==> src/rtl/conv_pkg.sv <==
// Shared definitions for the convolution frame sequencer: default widths and FSM state encoding.
package conv_pkg;

    localparam int unsigned NbPixelDef = 8;
    localparam int unsigned NbAddrDef  = 10;

    typedef logic [2:0] state_t;

    localparam state_t StIdle  = 3'd0;
    localparam state_t StLoad  = 3'd1;
    localparam state_t StRun   = 3'd2;
    localparam state_t StDrain = 3'd3;
    localparam state_t StDone  = 3'd4;

endpackage

==> src/rtl/conv_valid_delay.sv <==
// Lat-deep 1-bit shift register; aligns the read strobe with the convolver's result.
module conv_valid_delay #(
    parameter int unsigned Lat = 3
) (
    input  logic i_CLK,
    input  logic i_rst,
    input  logic d_i,
    output logic q_o
);

    logic [Lat-1:0] sr_q;
    logic [Lat-1:0] sr_d;

    generate
        if (Lat == 1) begin : g_single
            always_comb sr_d = d_i;
        end else begin : g_chain
            always_comb sr_d = {sr_q[Lat-2:0], d_i};
        end
    endgenerate

    always_ff @(posedge i_CLK) begin
        if (i_rst) begin
            sr_q <= '0;
        end else begin
            sr_q <= sr_d;
        end
    end

    assign q_o = sr_q[Lat-1];

endmodule

==> src/rtl/conv_frame_sequencer.sv <==
// Frame sequencer: loads GPIO pixels column-wise into the frame buffer, then sweeps 3-column
// windows through the convolver and streams result-memory writes, flagging EOP at the end.
module conv_frame_sequencer
    import conv_pkg::*;
#(
    parameter int unsigned NB_PIXEL = NbPixelDef,
    parameter int unsigned NB_ADDR  = NbAddrDef,
    parameter int unsigned N_COLS   = 8,
    parameter int unsigned NB_COL   = 3,
    parameter int unsigned CONV_LAT = 3
) (
    input  logic                      i_CLK,
    input  logic                      i_rst,
    input  logic                      i_load,
    input  logic                      i_run,
    input  logic                      i_valid,
    input  logic [NB_PIXEL-1:0]       i_data,
    input  logic [NB_ADDR-1:0]        i_imgLength,
    output logic                      o_wr_en,
    output logic [NB_COL-1:0]         o_wr_col,
    output logic [NB_ADDR-1:0]        o_wr_addr,
    output logic [NB_PIXEL-1:0]       o_wr_data,
    output logic                      o_rd_en,
    output logic [NB_COL-1:0]         o_rd_col,
    output logic [NB_ADDR-1:0]        o_rd_addr,
    output logic                      o_res_we,
    output logic [NB_ADDR+NB_COL-1:0] o_res_addr,
    output logic                      o_EOP,
    output logic                      o_err
);

    localparam int unsigned ColsW   = NB_COL + 1;
    localparam int unsigned NbDrain = $clog2(CONV_LAT + 1);

    localparam logic [ColsW-1:0]   ColsMax  = ColsW'(N_COLS);
    localparam logic [ColsW-1:0]   ColsMin  = ColsW'(3);
    localparam logic [NB_ADDR-1:0] LenMin   = NB_ADDR'(3);
    localparam logic [NbDrain-1:0] DrainEnd = NbDrain'(CONV_LAT - 1);

    state_t                      state_q, state_d;
    logic [NB_ADDR-1:0]          len_q, len_d;
    logic [ColsW-1:0]            cols_q, cols_d;
    logic [NB_ADDR-1:0]          wr_addr_q, wr_addr_d;
    logic [NB_ADDR-1:0]          rd_addr_q, rd_addr_d;
    logic [NB_COL-1:0]           rd_col_q, rd_col_d;
    logic [NbDrain-1:0]          drain_q, drain_d;
    logic [NB_ADDR+NB_COL-1:0]   res_addr_q, res_addr_d;
    logic                        eop_q, eop_d;
    logic                        err_q, err_d;
    logic                        wr_en_q, wr_en_d;
    logic [NB_COL-1:0]           wr_col_out_q, wr_col_out_d;
    logic [NB_ADDR-1:0]          wr_addr_out_q, wr_addr_out_d;
    logic [NB_PIXEL-1:0]         wr_data_q, wr_data_d;
    logic                        rd_en;
    logic                        res_we;

    assign rd_en = (state_q == StRun);

    always_comb begin
        state_d       = state_q;
        len_d         = len_q;
        cols_d        = cols_q;
        wr_addr_d     = wr_addr_q;
        rd_addr_d     = rd_addr_q;
        rd_col_d      = rd_col_q;
        drain_d       = drain_q;
        res_addr_d    = res_we ? res_addr_q + 1'b1 : res_addr_q;
        eop_d         = eop_q;
        err_d         = err_q;
        wr_en_d       = 1'b0;
        wr_col_out_d  = wr_col_out_q;
        wr_addr_out_d = wr_addr_out_q;
        wr_data_d     = wr_data_q;

        case (state_q)
            StIdle, StDone: begin
                if (i_load) begin
                    state_d   = StLoad;
                    len_d     = i_imgLength;
                    cols_d    = '0;
                    wr_addr_d = '0;
                    eop_d     = 1'b0;
                    err_d     = 1'b0;
                end
            end
            StLoad: begin
                if (i_valid) begin
                    if (cols_q == ColsMax) begin
                        err_d = 1'b1;
                    end else begin
                        wr_en_d       = 1'b1;
                        wr_col_out_d  = cols_q[NB_COL-1:0];
                        wr_addr_out_d = wr_addr_q;
                        wr_data_d     = i_data;
                        if (wr_addr_q == len_q - 1'b1) begin
                            wr_addr_d = '0;
                            cols_d    = cols_q + 1'b1;
                        end else begin
                            wr_addr_d = wr_addr_q + 1'b1;
                        end
                    end
                end
                // Decision sees a column completed by a same-cycle pixel.
                if (i_run) begin
                    if (cols_d >= ColsMin && len_q >= LenMin) begin
                        state_d    = StRun;
                        rd_addr_d  = '0;
                        rd_col_d   = '0;
                        res_addr_d = '0;
                    end else begin
                        state_d = StDone;
                        err_d   = 1'b1;
                        eop_d   = 1'b1;
                    end
                end
            end
            StRun: begin
                if (rd_addr_q == len_q - 1'b1) begin
                    if ({1'b0, rd_col_q} == cols_q - ColsMin) begin
                        state_d = StDrain;
                        drain_d = '0;
                    end else begin
                        rd_addr_d = '0;
                        rd_col_d  = rd_col_q + 1'b1;
                    end
                end else begin
                    rd_addr_d = rd_addr_q + 1'b1;
                end
            end
            StDrain: begin
                if (drain_q == DrainEnd) begin
                    state_d = StDone;
                    eop_d   = 1'b1;
                end else begin
                    drain_d = drain_q + 1'b1;
                end
            end
            default: state_d = StIdle;
        endcase
    end

    always_ff @(posedge i_CLK) begin
        if (i_rst) begin
            state_q       <= StIdle;
            len_q         <= '0;
            cols_q        <= '0;
            wr_addr_q     <= '0;
            rd_addr_q     <= '0;
            rd_col_q      <= '0;
            drain_q       <= '0;
            res_addr_q    <= '0;
            eop_q         <= 1'b0;
            err_q         <= 1'b0;
            wr_en_q       <= 1'b0;
            wr_col_out_q  <= '0;
            wr_addr_out_q <= '0;
            wr_data_q     <= '0;
        end else begin
            state_q       <= state_d;
            len_q         <= len_d;
            cols_q        <= cols_d;
            wr_addr_q     <= wr_addr_d;
            rd_addr_q     <= rd_addr_d;
            rd_col_q      <= rd_col_d;
            drain_q       <= drain_d;
            res_addr_q    <= res_addr_d;
            eop_q         <= eop_d;
            err_q         <= err_d;
            wr_en_q       <= wr_en_d;
            wr_col_out_q  <= wr_col_out_d;
            wr_addr_out_q <= wr_addr_out_d;
            wr_data_q     <= wr_data_d;
        end
    end

    conv_valid_delay #(
        .Lat (CONV_LAT)
    ) u_res_delay (
        .i_CLK (i_CLK),
        .i_rst (i_rst),
        .d_i   (rd_en),
        .q_o   (res_we)
    );

    assign o_wr_en    = wr_en_q;
    assign o_wr_col   = wr_col_out_q;
    assign o_wr_addr  = wr_addr_out_q;
    assign o_wr_data  = wr_data_q;
    assign o_rd_en    = rd_en;
    assign o_rd_col   = rd_col_q;
    assign o_rd_addr  = rd_addr_q;
    assign o_res_we   = res_we;
    assign o_res_addr = res_addr_q;
    assign o_EOP      = eop_q;
    assign o_err      = err_q;

endmodule

==> config.mk <==
export PLATFORM = ihp-sg13g2
export DESIGN_NAME = conv_frame_sequencer
export DESIGN_NICKNAME = d
export VERILOG_FILES = /design/src/rtl/conv_pkg.sv /design/src/rtl/conv_valid_delay.sv /design/src/rtl/conv_frame_sequencer.sv
export SDC_FILE = /design/constraint.sdc
export NUM_CORES = 1
export LEC_CHECK = 0
export BUFFER_PORTS_ARGS = -buffer_cell sg13g2_buf_4
export CORE_MARGIN = 35
export CORE_UTILIZATION = 50
export DETAILED_ROUTE_END_ITERATION = 8
export GPL_ROUTABILITY_DRIVEN = 0
export PLACE_DENSITY = 0.8
export REMOVE_ABC_BUFFERS = 1
export SYNTH_ARGS = -nofsm -noshare
export SYNTH_HDL_FRONTEND = slang
export SYNTH_SLANG_ARGS = --single-unit
==> constraint.sdc <==
create_clock -name i_CLK -period 5.6 [get_ports i_CLK]
set_clock_uncertainty 0.2 [all_clocks]
set_input_delay 1.4 -clock i_CLK [delete_from_list [all_inputs] [get_ports i_CLK]]
set_output_delay 1.4 -clock i_CLK [all_outputs]
set_load 0.005 [all_outputs]
---- Word-level counts from Yosys, hierarchy flattened ----
Index checks and enable logic that the tools add are counted.
storage, ports and cells
  bits in registers ....................... 82
  output and inout bits ................... 52
operators by class
  $add $sub $neg .......................... 8
  magnitude comparators ................... 2
  equal/unequal tests ..................... 21
  multiplexer cells ....................... 47
  bitwise logic cells ..................... 3
  reduce and logical (&&, ||, !) cells .... 17
operators by type and width
  cell                                                                 number
  two-way mux 10 bit                                                   8
  two-way mux 13 bit                                                   4
  case mux 10 bit (2 select lines)                                     2
  two-way mux 3 bit                                                    10
  adder 10 x 1 -> 10 bit (second input constant)                       2
  equality test 10 bit                                                 2
  two-way mux 4 bit                                                    5
  != test 2 bit (second input constant)                                9
  AND reduction 5 bit                                                  3
  adder 13 x 1 -> 13 bit (second input constant)                       1
  case mux 3 bit (4 select lines)                                      1
  AND reduction 4 bit                                                  3
  greater-or-equal comparator 10 x 2 -> 1 bit (second input constant)  1
  subtractor 10 x 1 -> 10 bit (second input constant)                  1
  two-way mux 1 bit                                                    9
  case mux 4 bit (2 select lines)                                      1
  equality test 3 x 2 -> 1 bit (second input constant)                 2
  two-way mux 2 bit                                                    3
  case mux 3 bit (2 select lines)                                      1
  nonzero test 2 bit                                                   3
  adder 4 x 1 -> 4 bit (second input constant)                         1
  equality test 3 x 4 -> 1 bit                                         1
  equality test 4 bit (second input constant)                          1
  greater-or-equal comparator 4 x 2 -> 1 bit (second input constant)   1
  19 further kinds                                                     23

---- Depth between registers and ports, before layout ----
Gate-level depths: netlist of run 1.
  depth in word-level cells ............... 11
  mapped depth ............................ 13
  gate-level depth less buffers ........... 9

---- By module ----
A second synthesis of run 1 with hierarchy kept.
unflattened totals
  cells, all modules ...................... 563
  area total of the unflattened synthesis .. 8659.9 um^2
by module, submodules not included
  module                instances  cells each  area each (um^2)  sequential area each (um^2)
  conv_frame_sequencer  1          556         8478.4            3870.1
  conv_valid_delay      1          7           181.4             147.0

---- Worst setup path before layout of run 1 ----
OpenSTA, ideal clock, no wires.
  path kind ............................... input-to-reg
  from .................................... in i_valid
  to ...................................... reg rd_addr_q[1], in the netlist o_rd_addr[1]
  arrival ................................. 2.254 ns
  data required time ...................... 5.283 ns
  slack ................................... 3.029 ns
  stages .................................. 7
  cell sequence ........................... inv_1 -> nor3_1 -> nand4_1 -> a221oi_1 -> and2_1 -> buf_8 -> a21o_1
on the way
  longest elaborated chain between the ends .. 6
ends and longest elaborated chain
  what                                        line                         text
  from (decl)                                 conv_frame_sequencer.sv:16   input logic i_valid,
  two-way mux 4 bit                           conv_frame_sequencer.sv:87   if (i_valid) begin
  two-way mux 4 bit                           conv_frame_sequencer.sv:75   case (state_q)
  greater-or-equal comparator 4 x 2 -> 1 bit  conv_frame_sequencer.sv:105  if (cols_d >= ColsMin && len_q >= LenMin) begin
  logical AND 1 bit                           conv_frame_sequencer.sv:105
  != test 2 bit (no line)                     -
  AND reduction 4 bit (no line)               -
  to (signal assigned)                        conv_frame_sequencer.sv:163  rd_addr_q <= rd_addr_d;
  to (decl)                                   conv_frame_sequencer.sv:44   logic [NB_ADDR-1:0] rd_addr_q, rd_addr_d;
Every way passes these cells. The select of a mux whose other input is x is not followed.
A chain may end at the register's enable or synchronous reset.

---- Final worst setup path of run 1 ----
  from .................................... in i_valid
  to ...................................... reg wr_addr_q[7]
on the way
  longest elaborated chain between the ends .. 2
ends and longest elaborated chain
  what                           line                         text
  != test 2 bit (no line)        -
  AND reduction 4 bit (no line)  -
  to (signal assigned)           conv_frame_sequencer.sv:162  wr_addr_q <= wr_addr_d;
  to (decl)                      conv_frame_sequencer.sv:43   logic [NB_ADDR-1:0] wr_addr_q, wr_addr_d;
Every way passes these cells.

==> summary.txt, run 1 <==
largest net degree at the start of global routing: 17
syn_area_per_cell: 15.3 um^2
Worst path slowest cell: nor4_1
share of layout cells above drive strength 1: 13.0%
Distinct cells, synth: 34
DR vias/cell: 5.51
r2r setup slk: 3.28 ns
Slew HR: 76.1%
Critical Path RT: 5.60 ns
Die Ht: 201 um
Post-DP HPWL: 12900 um
RSZ-0062 raised after global routing: no
Hold WC Path Type: flop to flop
ranking of synthesized cells by area: dfrbpq_1 (47%), nand2_1 (8.4%), a21oi_1 (6.1%)
Port Buffers: 74
Tap Cells: 0
Worst-path clk slew: 0.03 ns
Vias: 3989
Final WS setup: 2.87 ns
Sum Neg Setup Slack: 0 ns
# rows: 33
Post-Syn Instances: 559
vias in the first global route: 3887
hold_ws: 0.0603 ns
area leader, netlist: dfrbpq_1
Placed Cells: 693
final max-slew violation count: 0
PwrDens: 123 nW/um^2
Area growth syn-to-layout: 21.8%
period utilization: 48.8%
max-fanout violation count: 1
Startpoint Class: input pin
top_reg_cell synth: dfrbpq_1
Core ar.: 16300 um^2
Fmax: 366 MHz
clk buf depth: 2
post-CTS setup buffers: 0
Crit path depth: 6
Final setup viols: 0
share of Yosys cell area claimed by the top area cell type: 47.1%
initial antenna violation count: 0
Leak: 416 nW
CTS tree: built
DRT Metal2 WL: 8690 um
DP Area: 9930 um^2
initial core utilization: 52.4%
CP top delay family: simple AND/OR/NAND/NOR gates
number of clock sinks: 82
Worst EP arrival: 2.74 ns
Metal3 WL: 6920 um
htree depth: 4
Slew @ Worst Pin: 0.600 ns
CP bufs+invs: 2
Max FO, Critical Path: 7
final critical-path required period: 2.73 ns
Die Wd: 201 um
GR Util All Layers: 5.34%
first-pass GRT wire length: 24800 um
cell breakdown of the critical path: buf_4 -> inv_1 -> nor4_1 -> nor2_1 -> o21ai_1 -> nor3_1
most common cell in the netlist: nand2_1
Final Non-Filler Cells: 724
nets@finish: 735
Peak supply drop: 5.53 mV
critical path class: input pin to flop
register area share after synthesis: 47.1%
Hold Crit Depth: 1
max-cap viol count: 0
antenna-violating nets left: 0
failing checks: fanout limit
clock latency on the worst-skew pair: 0.34 ns
R2R depth: 9
Iteration-0 DRC Markers: 239
ANT cells: 0
top cells by count, synth: nand2_1 (99), dfrbpq_1 (82), a21oi_1 (57)
status: finished with violations
Final Hold Fails: 0
CP endpoint kind: flop
GRT overflow: 0
Yosys reg bits: 82
synthesized area: 8530 um^2
hold buffer count at cts: 0
routed wire length: 16000 um
I/O pins: 75
CTS buffer count: 17
drt pass-1 iters: 4
total die area: 40300 um^2
WL/cell: 22.1 um
Place WS: 2.53 ns
cts repair resizes: 0
residual DRC count: 0
Root Buffer: buf_4
Metal4 routed WL: 388 um
Ys Warns: 1
Largest stage delay, worst path: 0.47 ns
fin area: 10400 um^2
through the flow:
stage / util (%) / total power [W]
finish: 63.8 / 0.00128
global route: 63.8 / 0.00132
CTS: 63.8 / 0.00129
detailed placement: 61.0 / 0.000902
global placement: 61.0 / 0.000900
floorplan: - / 0.000869
layout make-up:
cell class	count	area (um^2)
inverter	18	98.0
clock buffer	17	392
multi-input combinational	413	3970
sequential	82	4020
tie	82	595
fill	868	5890
timing repair buffer	98	1250
clock inverter	14	76.2
state kept, by name, indices dropped and copies added, names as in the netlist:
| name | count |
|---|---|
| o_wr_addr | 10 |
| o_res_addr | 13 |
| u_res_delay.sr_q | 3 |
| cols_q | 4 |
| o_EOP | 1 |
| o_wr_data | 8 |
| o_rd_addr | 10 |
| o_wr_col | 3 |
| state_q | 3 |
| o_wr_en | 1 |
| wr_addr_q | 10 |
| drain_q | 2 |
| o_err | 1 |
| len_q | 10 |
| o_rd_col | 3 |
per-layer routing:
metal	GRT usage, %	share of wire [%]	vias to the layer above
Metal5	0	0	-
Metal4	0.0660	2.4	0
Metal3	8.52	43	94
Metal2	13.3	54	1723
Metal1	-	-	2172
worst paths after layout:
path / endpoint / start
hold / removal: u_res_delay.sr_q[2] / u_res_delay.sr_q[1]
setup / recovery: wr_addr_q[7] / i_valid
setup reg to reg: o_rd_addr[1] / len_q[1]
hold reg to reg: u_res_delay.sr_q[2] / u_res_delay.sr_q[1]
layout by cell type, fill, tap and decap left out:
cell / count
nor2b_1: 9
buf_1: 24
and2_1: 12
dfrbpq_1: 82
or3_1: 2
nand2b_1: 18
nor4_2: 1
or4_1: 2
nand2_1: 99
a21oi_1: 57
xor2_1: 15
xnor2_1: 21
tiehi: 82
nor3_1: 13
nand2_2: 1
buf_4: 75
inv_1: 32
nor2_1: 47
nand3_1: 21
a21o_1: 16
or2_1: 12
buf_8: 16
nor4_1: 8
o21ai_1: 18
mux2_2: 1
a22oi_1: 6
nand4_1: 8
mux2_1: 6
a221oi_1: 6
and4_1: 6
nand3b_1: 3
and3_1: 5
where the power goes:
group | switching, W | internal, W
combinational | 0.0000518 | 0.0000342
sequential | 0.00000582 | 0.000803
clock | 0.000158 | 0.000223
cells by family after synthesis:
family | synth area share, %
simple gates | 26.7
compound gates | 12.1
mux | 1.51
flops | 47.1
other cells | 0.0851
xor+xnor | 6.12
buf+inv | 6.34
worst register-to-register path: stages, from the launching register on:
cell and delay, ns:
dfrbpq_1 0.18, buf_1 0.15, or2_1 0.21, nor4_2 0.17, xnor2_1 0.20, a221oi_1 0.25
nand4_1 0.16, a221oi_1 0.30, and2_1 0.24, a21o_1 0.14
No activity file was read; power rests on OpenSTA's default activity.
==> run 2, diff against run 1 <==
--- a/config.mk
+++ b/config.mk
@@ -10,7 +10,7 @@
 export CORE_UTILIZATION = 50
 export DETAILED_ROUTE_END_ITERATION = 8
 export GPL_ROUTABILITY_DRIVEN = 0
-export PLACE_DENSITY = 0.8
+export PLACE_DENSITY = 0.83
 export REMOVE_ABC_BUFFERS = 1
 export SYNTH_ARGS = -nofsm -noshare
 export SYNTH_HDL_FRONTEND = slang
==> constraint.sdc (replaced) <==
create_clock -name i_CLK -period 2.44 [get_ports i_CLK]
set_clock_uncertainty 0.2 [all_clocks]
set_input_delay 0.61 -clock i_CLK [delete_from_list [all_inputs] [get_ports i_CLK]]
set_output_delay 0.61 -clock i_CLK [all_outputs]
set_load 0.005 [all_outputs]
==> run 2 against run 1 <==
Net effect:
- non-clock buffer count is 4 higher
- global-route usage grew 0.32 points
- critical path type is now flop to flop
- via count increased by 2.7%
- die area did not move
- largest cell class unchanged
- critical path depth rose by 3
- routed wire length up 6.2%
- final area up 0.30%
- the run still ends with fanout limit unresolved
- power increased by 130%
==> summary.txt, run 2 (synthesis gave the netlist of run 1 again) <==
status: finished with violations
failing checks: fanout limit
Final setup viols: 0
vias in the first global route: 4001
Worst EP arrival: 2.26 ns
Vias: 4097
ANT cells: 0
Max FO, Critical Path: 8
fin area: 10400 um^2
Core ar.: 16300 um^2
period utilization: 92.0%
RSZ-0062 raised after global routing: no
Clock Power Share: 29.8%
final max-slew violation count: 0
# rows: 33
GRT overflow: 0
Fmax: 446 MHz
largest net degree at the start of global routing: 17
routed wire length: 17000 um
Worst-path clk slew: 0.04 ns
Die Ht: 201 um
max-cap viol count: 0
most frequent cells in the layout: nand2_1 (99), dfrbpq_1 (82), tiehi (82), buf_4 (75), a21oi_1 (57)
CTS buffer count: 17
number of clock sinks: 82
Slew HR: 86.8%
Hold WC Path Type: flop to flop
WL/cell: 23.3 um
critical path class: flop to flop
initial core utilization: 52.4%
Startpoint Class: flop
P_int: 0.00243 W
share of layout cells above drive strength 1: 13.0%
Slew @ Worst Pin: 0.332 ns
Design Power: 0.00293 W
CP endpoint kind: flop
drt pass-1 iters: 4
Place WS: 0.181 ns
Area growth syn-to-layout: 22.2%
clk buf depth: 2
Tap Cells: 0
Port Buffers: 74
Die Wd: 201 um
antenna-violating nets left: 0
final critical-path required period: 2.24 ns
Iteration-0 DRC Markers: 252
nets@finish: 739
Post-DP HPWL: 13800 um
Root Buffer: buf_4
hold buffer count at cts: 0
CTS tree: built
Final Hold Fails: 0
Final WS setup: 0.196 ns
total die area: 40300 um^2
I/O pins: 75
NetSw: 0.000498 W
max-fanout violation count: 1
GR Util All Layers: 5.66%
Critical Path RT: 2.45 ns
DR vias/cell: 5.63
initial antenna violation count: 0
Peak supply drop: 4.08 mV
residual DRC count: 0
combinational share of power: 6.8%
Leak: 422 nW
clock latency on the worst-skew pair: 0.34 ns
sequential share of power: 63.4%
hold_ws: 0.0621 ns
most common cell after layout, fill and taps aside: nand2_1
sw frac: 17.0%
Largest register FFs: 13
first-pass GRT wire length: 26300 um
DP Area: 9940 um^2
htree depth: 4
PwrDens: 281 nW/um^2
run 2: repair_timing:
action,CTS,global route
setup buffers,0,2
resized for setup,0,0
endpoints found under the setup margin,0,5
run 2: worst max-delay path, stage by stage, from the launching register on:
cell and delay, ns:
dfrbpq_1 0.25, or4_1 0.29, nor4_2 0.16, xnor2_1 0.15, a221oi_1 0.23, and4_1 0.30, mux2_1 0.22, nand2_2 0.07
buf_1 0.18, nor2_1 0.08
run 2: area by class of cell:
| type | count | area [um^2] |
|---|---|---|
| fill | 840 | 5860 |
| sequential | 82 | 4020 |
| multi-input combinational | 413 | 3970 |
| timing repair buffer | 102 | 1280 |
| tie | 82 | 595 |
| clock buffer | 17 | 392 |
| inverter | 18 | 98.0 |
| clock inverter | 14 | 76.2 |
run 2: worst paths after layout:
check | start | to | slack [ns] | depth (start not counted)
setup / recovery | len_q[2] | o_res_addr[7] | 0.20 | 9
hold / removal | u_res_delay.sr_q[1] | u_res_delay.sr_q[2] | 0.06 | 1
setup reg to reg | len_q[2] | o_res_addr[7] | 0.20 | 9
hold reg to reg | u_res_delay.sr_q[1] | u_res_delay.sr_q[2] | 0.06 | 1
run 2: metal layers:
metal | GRT usage (%) | vias up | wire length (um)
Metal5 | 0 | - | 0
Metal4 | 0.0220 | 0 | 632
Metal2 | 14.7 | 1800 | 9090
Metal3 | 8.57 | 118 | 7270
Metal1 | - | 2179 | -
run 2: power groups by stage:
stage               registers, W  logic [W]  clock network, W
floorplan                0.00188   0.000119                 0
global placement         0.00188   0.000189                 0
detailed placement       0.00188   0.000195                 0
CTS                      0.00186   0.000196          0.000901
global route             0.00186   0.000222          0.000956
finish                   0.00186   0.000200          0.000874
run 2: metrics by stage:
step	cells	setup TNS [ns]	utilization (%)
after global placement	695	0	61.0
final	728	0	64.0
after CTS	726	0	63.9
after detailed placement	695	0	61.0
after global routing	728	0	64.0
after floorplan	595	-0.369	-
